**src/rtl/irq_controller.sv**
```systemverilog
// irq_controller: memory-mapped, fixed-priority interrupt controller for N_IRQ channels.
//
// It sits on the data-memory/IO bus and owns the interrupt/intVect/intAck handshake to the CPU.
// Each channel has an enable bit, a level or rising-edge sensing mode and a pending bit.
// Channel 0 has the highest priority.
//
// Register map, byte offsets from BASE_ADDR:
//   0/1 EN_L/EN_H      per-channel enable
//   2/3 PEND_L/PEND_H  pending; writing 1 clears edge-mode channels only
//   4/5 EDGE_L/EDGE_H  1 = rising-edge mode, 0 = level mode
//   6   CTRL           bit0 = GIE
//   7   STATUS         read: bit7 = a channel is in service, bits3:0 = its index; any write = EOI
//
// Ports:
//   clk, rst         single clock; synchronous active-high reset
//   address, din     bus address and write data
//   w_en, r_en       write and read strobes
//   dout             read data, registered; holds until the next read
//   irq_in           peripheral request lines
//   interrupt        request to the CPU
//   intVect          vector of the current request
//   intAck           one-cycle acknowledge from the CPU
//
// Optional feature, enabled by defining IRQ_NESTING_EN: a higher-priority candidate preempts the
// channel in service, and in-service channels are tracked as a bitmask stack. In the default
// build, at most one channel is in service at any time.
module irq_controller #(
    parameter int unsigned N_IRQ       = 8,
    parameter logic [15:0] BASE_ADDR   = 16'h00F0,
    parameter logic [15:0] VECT_BASE   = 16'h0002,
    parameter int unsigned VECT_STRIDE = 2
) (
    input  logic             clk,
    input  logic             rst,
    input  logic [15:0]      address,
    input  logic [7:0]       din,
    input  logic             w_en,
    input  logic             r_en,
    output logic [7:0]       dout,
    input  logic [N_IRQ-1:0] irq_in,
    output logic             interrupt,
    output logic [15:0]      intVect,
    input  logic             intAck
);

    // Channels are handled internally as 16-bit vectors. Bits at or above N_IRQ are forced to 0.
    localparam logic [15:0] ValidMask =
        (N_IRQ >= 16) ? 16'hFFFF : 16'((32'd1 << N_IRQ) - 32'd1);

    typedef enum logic [1:0] {StIdle, StReq, StService} state_e;

    state_e      state_q, state_d;
    logic [15:0] en_q, en_d;
    logic [15:0] pend_q, pend_d;
    logic [15:0] edge_q, edge_d;
    logic [15:0] prev_q;
    logic        gie_q, gie_d;
    logic [3:0]  idx_q, idx_d;
    logic        int_q, int_d;
    logic [15:0] vect_q, vect_d;
    logic [7:0]  dout_q, dout_d;

`ifdef IRQ_NESTING_EN
    logic [15:0] in_svc_q, in_svc_d;
    logic [15:0] svc_low_oh;
    logic [15:0] svc_below;
    logic        preempt;
`else
    logic        in_svc_q, in_svc_d;
`endif

    logic [15:0] offset;
    logic        in_range;
    logic [2:0]  reg_sel;
    logic        wr;
    logic [15:0] irq_ext;
    logic [15:0] w1c;
    logic        eoi;
    logic [15:0] ack_clr;
    logic [15:0] cand;
    logic        cand_any;
    logic [3:0]  cand_idx;
    logic [31:0] vect_calc;
    logic        svc_busy;
    logic [3:0]  svc_idx;
    logic [7:0]  rdata;

    // Bus decode. Subtracting first keeps the range check correct near the top of the space.
    assign offset   = address - BASE_ADDR;
    assign in_range = (offset[15:3] == 13'd0);
    assign reg_sel  = offset[2:0];
    assign wr       = w_en & in_range;

    always_comb begin
        irq_ext = '0;
        irq_ext[N_IRQ-1:0] = irq_in;
    end

    // Candidate selection: lowest set index wins.
    assign cand = pend_q & en_q & {16{gie_q}};

    always_comb begin
        cand_any = 1'b0;
        cand_idx = 4'd0;
        for (int i = 15; i >= 0; i--) begin
            if (cand[i]) begin
                cand_any = 1'b1;
                cand_idx = 4'(i);
            end
        end
    end

    assign vect_calc = 32'(VECT_BASE) + 32'(cand_idx) * VECT_STRIDE;

`ifdef IRQ_NESTING_EN
    // Lowest set bit of the in-service stack is the channel currently being served.
    assign svc_low_oh = in_svc_q & (~in_svc_q + 16'd1);
    assign svc_below  = (in_svc_q == 16'd0) ? 16'hFFFF : (svc_low_oh - 16'd1);
    assign preempt    = |(cand & svc_below);
    assign svc_busy   = |in_svc_q;

    always_comb begin
        svc_idx = 4'd0;
        for (int i = 15; i >= 0; i--) begin
            if (in_svc_q[i]) begin
                svc_idx = 4'(i);
            end
        end
    end
`else
    assign svc_busy = in_svc_q;
    assign svc_idx  = idx_q;
`endif

    // Register writes.
    always_comb begin
        en_d   = en_q;
        edge_d = edge_q;
        gie_d  = gie_q;
        w1c    = '0;
        eoi    = 1'b0;
        if (wr) begin
            unique case (reg_sel)
                3'd0: en_d[7:0]    = din;
                3'd1: en_d[15:8]   = din;
                3'd2: w1c[7:0]     = din;
                3'd3: w1c[15:8]    = din;
                3'd4: edge_d[7:0]  = din;
                3'd5: edge_d[15:8] = din;
                3'd6: gie_d        = din[0];
                3'd7: eoi          = 1'b1;
                default: ;
            endcase
        end
        en_d   = en_d & ValidMask;
        edge_d = edge_d & ValidMask;
    end

    // Read mux. The value is taken from the current state, so a same-cycle write is not visible.
    always_comb begin
        rdata = 8'h00;
        unique case (reg_sel)
            3'd0: rdata = en_q[7:0];
            3'd1: rdata = en_q[15:8];
            3'd2: rdata = pend_q[7:0];
            3'd3: rdata = pend_q[15:8];
            3'd4: rdata = edge_q[7:0];
            3'd5: rdata = edge_q[15:8];
            3'd6: rdata = {7'd0, gie_q};
            3'd7: rdata = {svc_busy, 3'd0, svc_busy ? svc_idx : 4'd0};
            default: ;
        endcase
    end

    always_comb begin
        dout_d = dout_q;
        if (r_en) begin
            dout_d = in_range ? rdata : 8'h00;
        end
    end

    // Handshake FSM.
    always_comb begin
        state_d  = state_q;
        int_d    = int_q;
        vect_d   = vect_q;
        idx_d    = idx_q;
        in_svc_d = in_svc_q;
        ack_clr  = '0;
        unique case (state_q)
            StIdle: begin
                if (cand_any) begin
                    idx_d   = cand_idx;
                    vect_d  = vect_calc[15:0];
                    int_d   = 1'b1;
                    state_d = StReq;
                end
            end
            StReq: begin
                // Once raised, a request is held until it is acknowledged.
                if (intAck) begin
                    int_d   = 1'b0;
                    ack_clr = edge_q & (16'd1 << idx_q);
`ifdef IRQ_NESTING_EN
                    in_svc_d = in_svc_q | (16'd1 << idx_q);
`else
                    in_svc_d = 1'b1;
`endif
                    state_d = StService;
                end
            end
            StService: begin
`ifdef IRQ_NESTING_EN
                if (eoi) begin
                    in_svc_d = in_svc_q & ~svc_low_oh;
                    if ((in_svc_q & ~svc_low_oh) == 16'd0) begin
                        state_d = StIdle;
                    end
                end else if (preempt) begin
                    idx_d   = cand_idx;
                    vect_d  = vect_calc[15:0];
                    int_d   = 1'b1;
                    state_d = StReq;
                end
`else
                if (eoi) begin
                    in_svc_d = 1'b0;
                    state_d  = StIdle;
                end
`endif
            end
            default: state_d = StIdle;
        endcase
    end

    // Pending update. In edge mode a new rising edge beats any clear in the same cycle.
    // In level mode the pending bit simply follows the registered input.
    always_comb begin
        logic [15:0] clr;
        logic [15:0] rise;
        clr    = (w1c | ack_clr) & edge_q;
        rise   = irq_ext & ~prev_q;
        pend_d = ValidMask & ((edge_q & ((pend_q & ~clr) | rise)) | (~edge_q & irq_ext));
    end

    always_ff @(posedge clk) begin
        if (rst) begin
            state_q  <= StIdle;
            en_q     <= '0;
            pend_q   <= '0;
            edge_q   <= '0;
            prev_q   <= '0;
            gie_q    <= 1'b0;
            idx_q    <= '0;
            int_q    <= 1'b0;
            vect_q   <= '0;
            dout_q   <= '0;
            in_svc_q <= '0;
        end else begin
            state_q  <= state_d;
            en_q     <= en_d;
            pend_q   <= pend_d;
            edge_q   <= edge_d;
            prev_q   <= irq_ext & ValidMask;
            gie_q    <= gie_d;
            idx_q    <= idx_d;
            int_q    <= int_d;
            vect_q   <= vect_d;
            dout_q   <= dout_d;
            in_svc_q <= in_svc_d;
        end
    end

    assign dout      = dout_q;
    assign interrupt = int_q;
    assign intVect   = vect_q;

endmodule

```
**config.mk**
```make
export PLATFORM = ihp-sg13g2
export DESIGN_NAME = irq_controller
export DESIGN_NICKNAME = d
export VERILOG_FILES = /design/src/rtl/irq_controller.sv
export SDC_FILE = /design/constraint.sdc
export NUM_CORES = 1
export LEC_CHECK = 0
export BUFFER_PORTS_ARGS = -buffer_cell sg13g2_buf_4
export CAP_MARGIN = 20
export CORE_ASPECT_RATIO = 0.9
export CORE_MARGIN = 30
export CORE_UTILIZATION = 45
export CTS_CLUSTER_DIAMETER = 60
export DETAILED_ROUTE_END_ITERATION = 16
export PLACE_DENSITY = 0.67
export SETUP_SLACK_MARGIN = 0.05
export SYNTH_ARGS = -nofsm -noshare
export SYNTH_HDL_FRONTEND = slang
export SYNTH_SLANG_ARGS = --single-unit
```
**constraint.sdc**
```tcl
create_clock -name clk -period 1.2 [get_ports clk]
set_input_delay 0.12 -clock clk [delete_from_list [all_inputs] [get_ports clk]]
set_output_delay 0.12 -clock clk [all_outputs]
set_load 0.03 [all_outputs]
```
==> results of run 1 <==
## worst reg2reg max path, delay by kind of cell (launching register included)
| family | cells | stage delay, ns |
|---|---|---|
| and+or+nand+nor | 1 | 0.13 |
| buffers and inverters | 2 | 0.19 |
| DFF | 1 | 0.21 |
| AOI/OAI and AO/OA | 4 | 0.53 |
## worst min-delay path by stage
stage                    from        end  cells past startpoint
detailed placement        rst  prev_q[4]                      2
CTS                       rst  prev_q[4]                      2
floorplan           irq_in[0]  prev_q[0]                      1
finish                    rst  prev_q[5]                      2
global route        irq_in[2]  prev_q[2]                      2
global placement          rst  prev_q[5]                      2
## placed cells by master, fill, tap and decap left out, types with 2 or more instances in the layout
| cell | instances |
|---|---|
| buf_4 | 60 |
| tiehi | 52 |
| dfrbpq_1 | 45 |
| buf_1 | 45 |
| nor2b_1 | 39 |
| nand2_1 | 25 |
| mux2_1 | 24 |
| a22oi_1 | 15 |
| nor2_1 | 13 |
| inv_1 | 13 |
| a221oi_1 | 12 |
| tielo | 12 |
| o21ai_1 | 11 |
| nand3b_1 | 10 |
| a21oi_1 | 10 |
| a21o_1 | 9 |
| nand3_1 | 8 |
| dfrbpq_2 | 7 |
| buf_2 | 7 |
| and2_1 | 5 |
| nand4_1 | 5 |
| and4_1 | 4 |
| and3_1 | 4 |
| nor3_1 | 4 |
| nor2b_2 | 3 |
| nand2b_1 | 3 |
| nor4_2 | 2 |
| or2_1 | 2 |
## final cells by class
cell class / instances / area, µm² / area share
tie cells: 64 / 464 / 0.0685
multi-input cells: 215 / 2390 / 0.353
clock buffers: 9 / 131 / 0.0193
flip-flops and latches: 52 / 2560 / 0.378
clock inverters: 4 / 21.8 / 0.00321
inverters: 10 / 56.2 / 0.00830
repair buffers: 104 / 1150 / 0.170
## stage by stage
step | hold WS (ns) | setup TNS [ns] | area, µm² | instances
2_1_floorplan | 0.219 | 0 | 5650 | 367
3_3_place_gp | 0.283 | 0 | 6490 | 431
3_5_place_dp | 0.284 | -0.0356 | 6490 | 431
4_1_cts | 0.0244 | 0 | 6690 | 449
5_1_grt | 0.0115 | -0.00604 | 6780 | 458
6_report | 0.0382 | 0 | 6780 | 458
## state kept, by name, indices dropped and copies added, names as in the netlist
signal	cells
dout	8
edge_q	8
en_q	8
gie_q	1
idx_q	3
in_svc_q	1
intVect	4
interrupt	1
pend_q	8
prev_q	8
state_q	2
## timing repair
action                                  CTS  global route
pin swaps                                 4             9
setup buffers                             5             9
endpoints found under the setup margin    4             7
gates resized for setup                   2            11
## power by group
part           switching, mW  total, mW  internal [mW]
Combinational          0.112      0.215          0.103
Sequential            0.0110       2.37           2.36
Clock                  0.382      0.669          0.287
## per-layer routing
metal / vias to the layer above / share of wire / GRT usage
Metal1: 1351 / - / -
Metal2: 1107 / 0.49 / 0.126
Metal4: 2 / 0.030 / 0.00175
Metal3: 46 / 0.48 / 0.0946
Metal5: - / 0.0013 / 0
## cell families (layout without fill, tap and decap cells)
family	Yosys count	count (layout)
compound gates	57	57
other cells	2	64
mux	25	25
simple gates	133	133
flops	52	52
buf+inv	36	127
==> impl_metrics.tcl, run 1 <==
set metrics [dict create \
    status "finished, final reports clean" \
    h-tree-depth 3 \
    power_mw 3.26 \
    crit_chain "a22oi_1 > nand2b_1 > a221oi_1 > buf_2 > buf_1 > a221oi_1 > a21o_1" \
    dr.pass1.iters 4 \
    dieArea_um2 28100 \
    cts_made_buffers 9 \
    period_needed_ns 1.15 \
    antenna_found_initial 0 \
    slew_headroom 0.900 \
    hold_viol 0 \
    synthSimpleGateAreaFrac 0.242 \
    yosys-top-cells-area "dfrbpq_1 (49%), mux2_1 (8.4%), nor2b_1 (7.0%), nand2_1 (3.6%), a221oi_1 (3.3%)" \
    grt_pass1_wl_um 17200 \
    synth_top_area_share 0.490 \
    cts_root_buffer "buf_4" \
    end_kind "flop" \
    die_w_um 173 \
    crit_end "intVect[2]" \
    critPathSlowestCell "dfrbpq_2" \
    clkSinkCount 52 \
    wl_per_cell_um 24.5 \
    clk_pin_slew_ns 0.05 \
    drtIter0Drc 179 \
    core_um2 11100 \
    crit_cells 7 \
    crit_top_cell "a221oi_1" \
    worstMarginPinSlew_ns 0.251 \
    tap_cells 0 \
    syn_area_um2 5200 \
    hp-class "primary input to flop" \
    grtUsageTotal 0.0547 \
    power.density_nw_per_um2 480 \
    holdBufCountCts 0 \
    rsz0062_at_grt "yes" \
    cts_tree "done" \
    diodes 0 \
    worstPathRequired_ns 1.33 \
    critPathLaunchType "flop" \
    drc 0 \
    path_delay_family "compound AO/OA/AOI/OAI gates" \
    r2r-start "pend_q[5]" \
    vias 2506 \
    power.leakage_nw 299 \
    synth_comb_area_leader "simple AND/OR/NAND/NOR gates" \
    finalWorstSetupSlack_ns 0.0471 \
    postSynthAreaPerCell_um2 17.1 \
    period_share 0.961 \
    synth_xor_area_frac 0 \
    crit_arrival_ns 1.28 \
    synth-seq-cells 52 \
    ir_worst_vdd_mv 6.26 \
    cts_max_path_buffers 2 \
    wl_metal4_um 340 \
    place_ws_ns -0.0154 \
    synth_warnings 1 \
    routed_via_density 5.47 \
    synth_cells 305 \
    synthFlopType "dfrbpq_1" \
    nNetsFinal 493 \
    drv_fanout 0 \
    routed-wl-metal3_um 5370 \
    setup_viol 0 \
    post-route-util 0.611 \
    yosysMostFrequentCell "dfrbpq_1" \
    ys_types 32 \
    r2r_cells 7 \
    routed_wl_um 11200 \
    place_congestion 0.522 \
    max_cap_viol_count 0 \
    clk_latency_ns 0.24 \
    synth-seq-area-share 0.490 \
    synthTopCellsByCount "dfrbpq_1 (52), nor2b_1 (40), nand2_1 (26)" \
    max_freq_mhz 867 \
    wl_metal2_um 5480 \
    path_buf_inv 2 \
    die_h_um 162 \
    crit_start "pend_q[5]" \
    start_util 0.469 \
    clock_skew_ns 0.00930 \
    slowest_delay_ns 0.21 \
    synth_compound_area_frac 0.123 \
    r2r_slack_ns 0.05 \
    slew_violations 0 \
    cp_max_fo 4 \
    critPathKind "flop to flop" \
    ios 62 \
    gr-total-overflow 0 \
    synthMuxAreaShare 0.0910 \
    grt_pass1_vias 2597 \
    synth_top_area_cell "dfrbpq_1" \
    area_delta_synth_final_pct 30.3 \
    dpl.hpwl_um 9210 \
    nFillCells 614 \
    grt_max_degree 9 \
    port_buffers 49 \
    ant_nets 0 \
    r2r_end "intVect[2]" \
    layout-drive-gt1-share 0.186 \
    rows 26 \
]
(Power assumes the default switching activity.)
==> run 2: changes to the inputs <==
clock period = 1.42 ns   (was 1.2 ns; I/O delays follow)
==> run 2 against run 1 <==
  * First-iteration DRC count shrank 47%
  * Clock power shrank 15%
  * Via count shrank 8.8%
  * Utilization shrank 3.1 points
  * Register-to-register slack gained 0.095 ns
  * Count of clock-buffer cells in the layout is the same
  * Sequential share of layout area grew 1.8 points
  * Power shrank 16%
==> impl_metrics.tcl, run 2 (synthesized netlist as in run 1, its figures left out) <==
set metrics [dict create \
    clock_skew_ns 0.00982 \
    rsz0062_at_grt "no" \
    hold_viol 0 \
    max_freq_mhz 783 \
    nNetsFinal 455 \
    postCtsSetupBuffers 0 \
    drtIter0Drc 95 \
    power_mw 2.75 \
    critPathLaunchType "flop" \
    hold_end "prev_q[4]" \
    clkSinkCount 52 \
    finalWorstSetupSlack_ns 0.142 \
    dr.pass1.iters 4 \
    grtUsageTotal 0.0521 \
    worstPathRequired_ns 1.53 \
    cts_root_buffer "buf_4" \
    cts_max_path_buffers 2 \
    diodes 0 \
    end_kind "flop" \
    grt_pass1_vias 2379 \
    status "finished, final reports clean" \
    setup_viol 0 \
    wl_metal4_um 57 \
    rows 26 \
    fin_area_um2 6440 \
    critPathKind "flop to flop" \
    min_from "irq_in[4]" \
    wl_per_cell_um 25.5 \
    antenna_found_initial 0 \
    max_cap_viol_count 0 \
    final_cell_mix "buf_4 (58), dfrbpq_1 (52), tiehi (52), nor2b_1 (40), nand2_1 (26)" \
    ctsResizeCount 0 \
    slew_violations 0 \
    port_buffers 49 \
    slew_headroom 0.873 \
    wl_metal2_um 5590 \
    r2r-start "pend_q[7]" \
    routed-wl-metal3_um 5060 \
    period_share 0.900 \
    tns_ns 0 \
    r2r_cells 5 \
    power.leakage_nw 319 \
    routed_via_density 5.44 \
    cts_made_buffers 9 \
    layout-drive-gt1-share 0.162 \
    clk_latency_ns 0.24 \
    worstMarginPinSlew_ns 0.319 \
    cts_tree "done" \
    clk_pin_slew_ns 0.05 \
    dieArea_um2 28100 \
    place_ws_ns 0.151 \
    core_um2 11100 \
    area_delta_synth_final_pct 23.7 \
    cp_max_fo 5 \
    holdBufCountCts 0 \
    power.density_nw_per_um2 426 \
    drv_fanout 0 \
    dpl.hpwl_um 8930 \
    grt_max_degree 9 \
    nFillCells 623 \
    die_h_um 162 \
    crit_arrival_ns 1.38 \
    tap_cells 0 \
    hp-class "primary input to flop" \
    ios 62 \
    multiInputGateArea_um2 2380 \
    vias 2285 \
    period_needed_ns 1.28 \
    h-tree-depth 3 \
    ant_nets 0 \
    die_w_um 173 \
    drc 0 \
    r2r_end "intVect[3]" \
    routed_wl_um 10700 \
    place_area_um2 6290 \
    place_congestion 0.521 \
    grt_pass1_wl_um 16300 \
    gr-total-overflow 0 \
    hold_depth 2 \
    r2r_slack_ns 0.14 \
    ir_worst_vdd_mv 5.88 \
    start_util 0.469 \
    seq_area_um2 2550 \
    final_common_cell "buf_4" \
]
==> run 2: area by class of cell <==
type                       instances  area share
sequential                        52       0.396
multi-input combinational        215       0.369
clock buffer                       9      0.0203
timing repair buffer              66       0.131
clock inverter                     4     0.00338
tie                               64      0.0722
inverter                          10     0.00874
==> run 2: critical path: stages, from the launching register on <==
cell and delay [ns]:
dfrbpq_1 0.23, a22oi_1 0.15, nand2b_1 0.14, a221oi_1 0.30, a221oi_1 0.17, nor4_1 0.15
==> run 2: worst max-delay path by stage <==
| stage | startpoint | slack, ns | end | cells past startpoint |
|---|---|---|---|---|
| 3_5_place_dp | address[5] | 0.15 | edge_q[4] | 7 |
| 6_report | pend_q[7] | 0.14 | intVect[3] | 5 |
| 3_3_place_gp | address[5] | 0.17 | edge_q[0] | 7 |
| 2_1_floorplan | address[5] | 0.38 | edge_q[7] | 6 |
| 4_1_cts | pend_q[7] | 0.14 | intVect[3] | 5 |
| 5_1_grt | pend_q[7] | 0.06 | intVect[3] | 5 |
==> run 2: through the flow <==
stage	std cells	util	hold slack [ns]
6_report	420	0.581	0.0671
5_1_grt	420	0.581	0.0402
4_1_cts	420	0.581	0.0587
3_5_place_dp	407	0.567	0.299
3_3_place_gp	407	0.567	0.291
2_1_floorplan	367	-	0.241
==> run 2: metal layers <==
metal,GRT usage,part of all wire
Metal2,0.123,0.52
Metal3,0.0891,0.47
Metal4,0,0.0053
Metal5,0,0
==> run 2: power by group <==
group | internal [mW] | switching [mW]
Combinational | 0.0840 | 0.0914
Sequential | 1.99 | 0.0104
Clock | 0.242 | 0.323
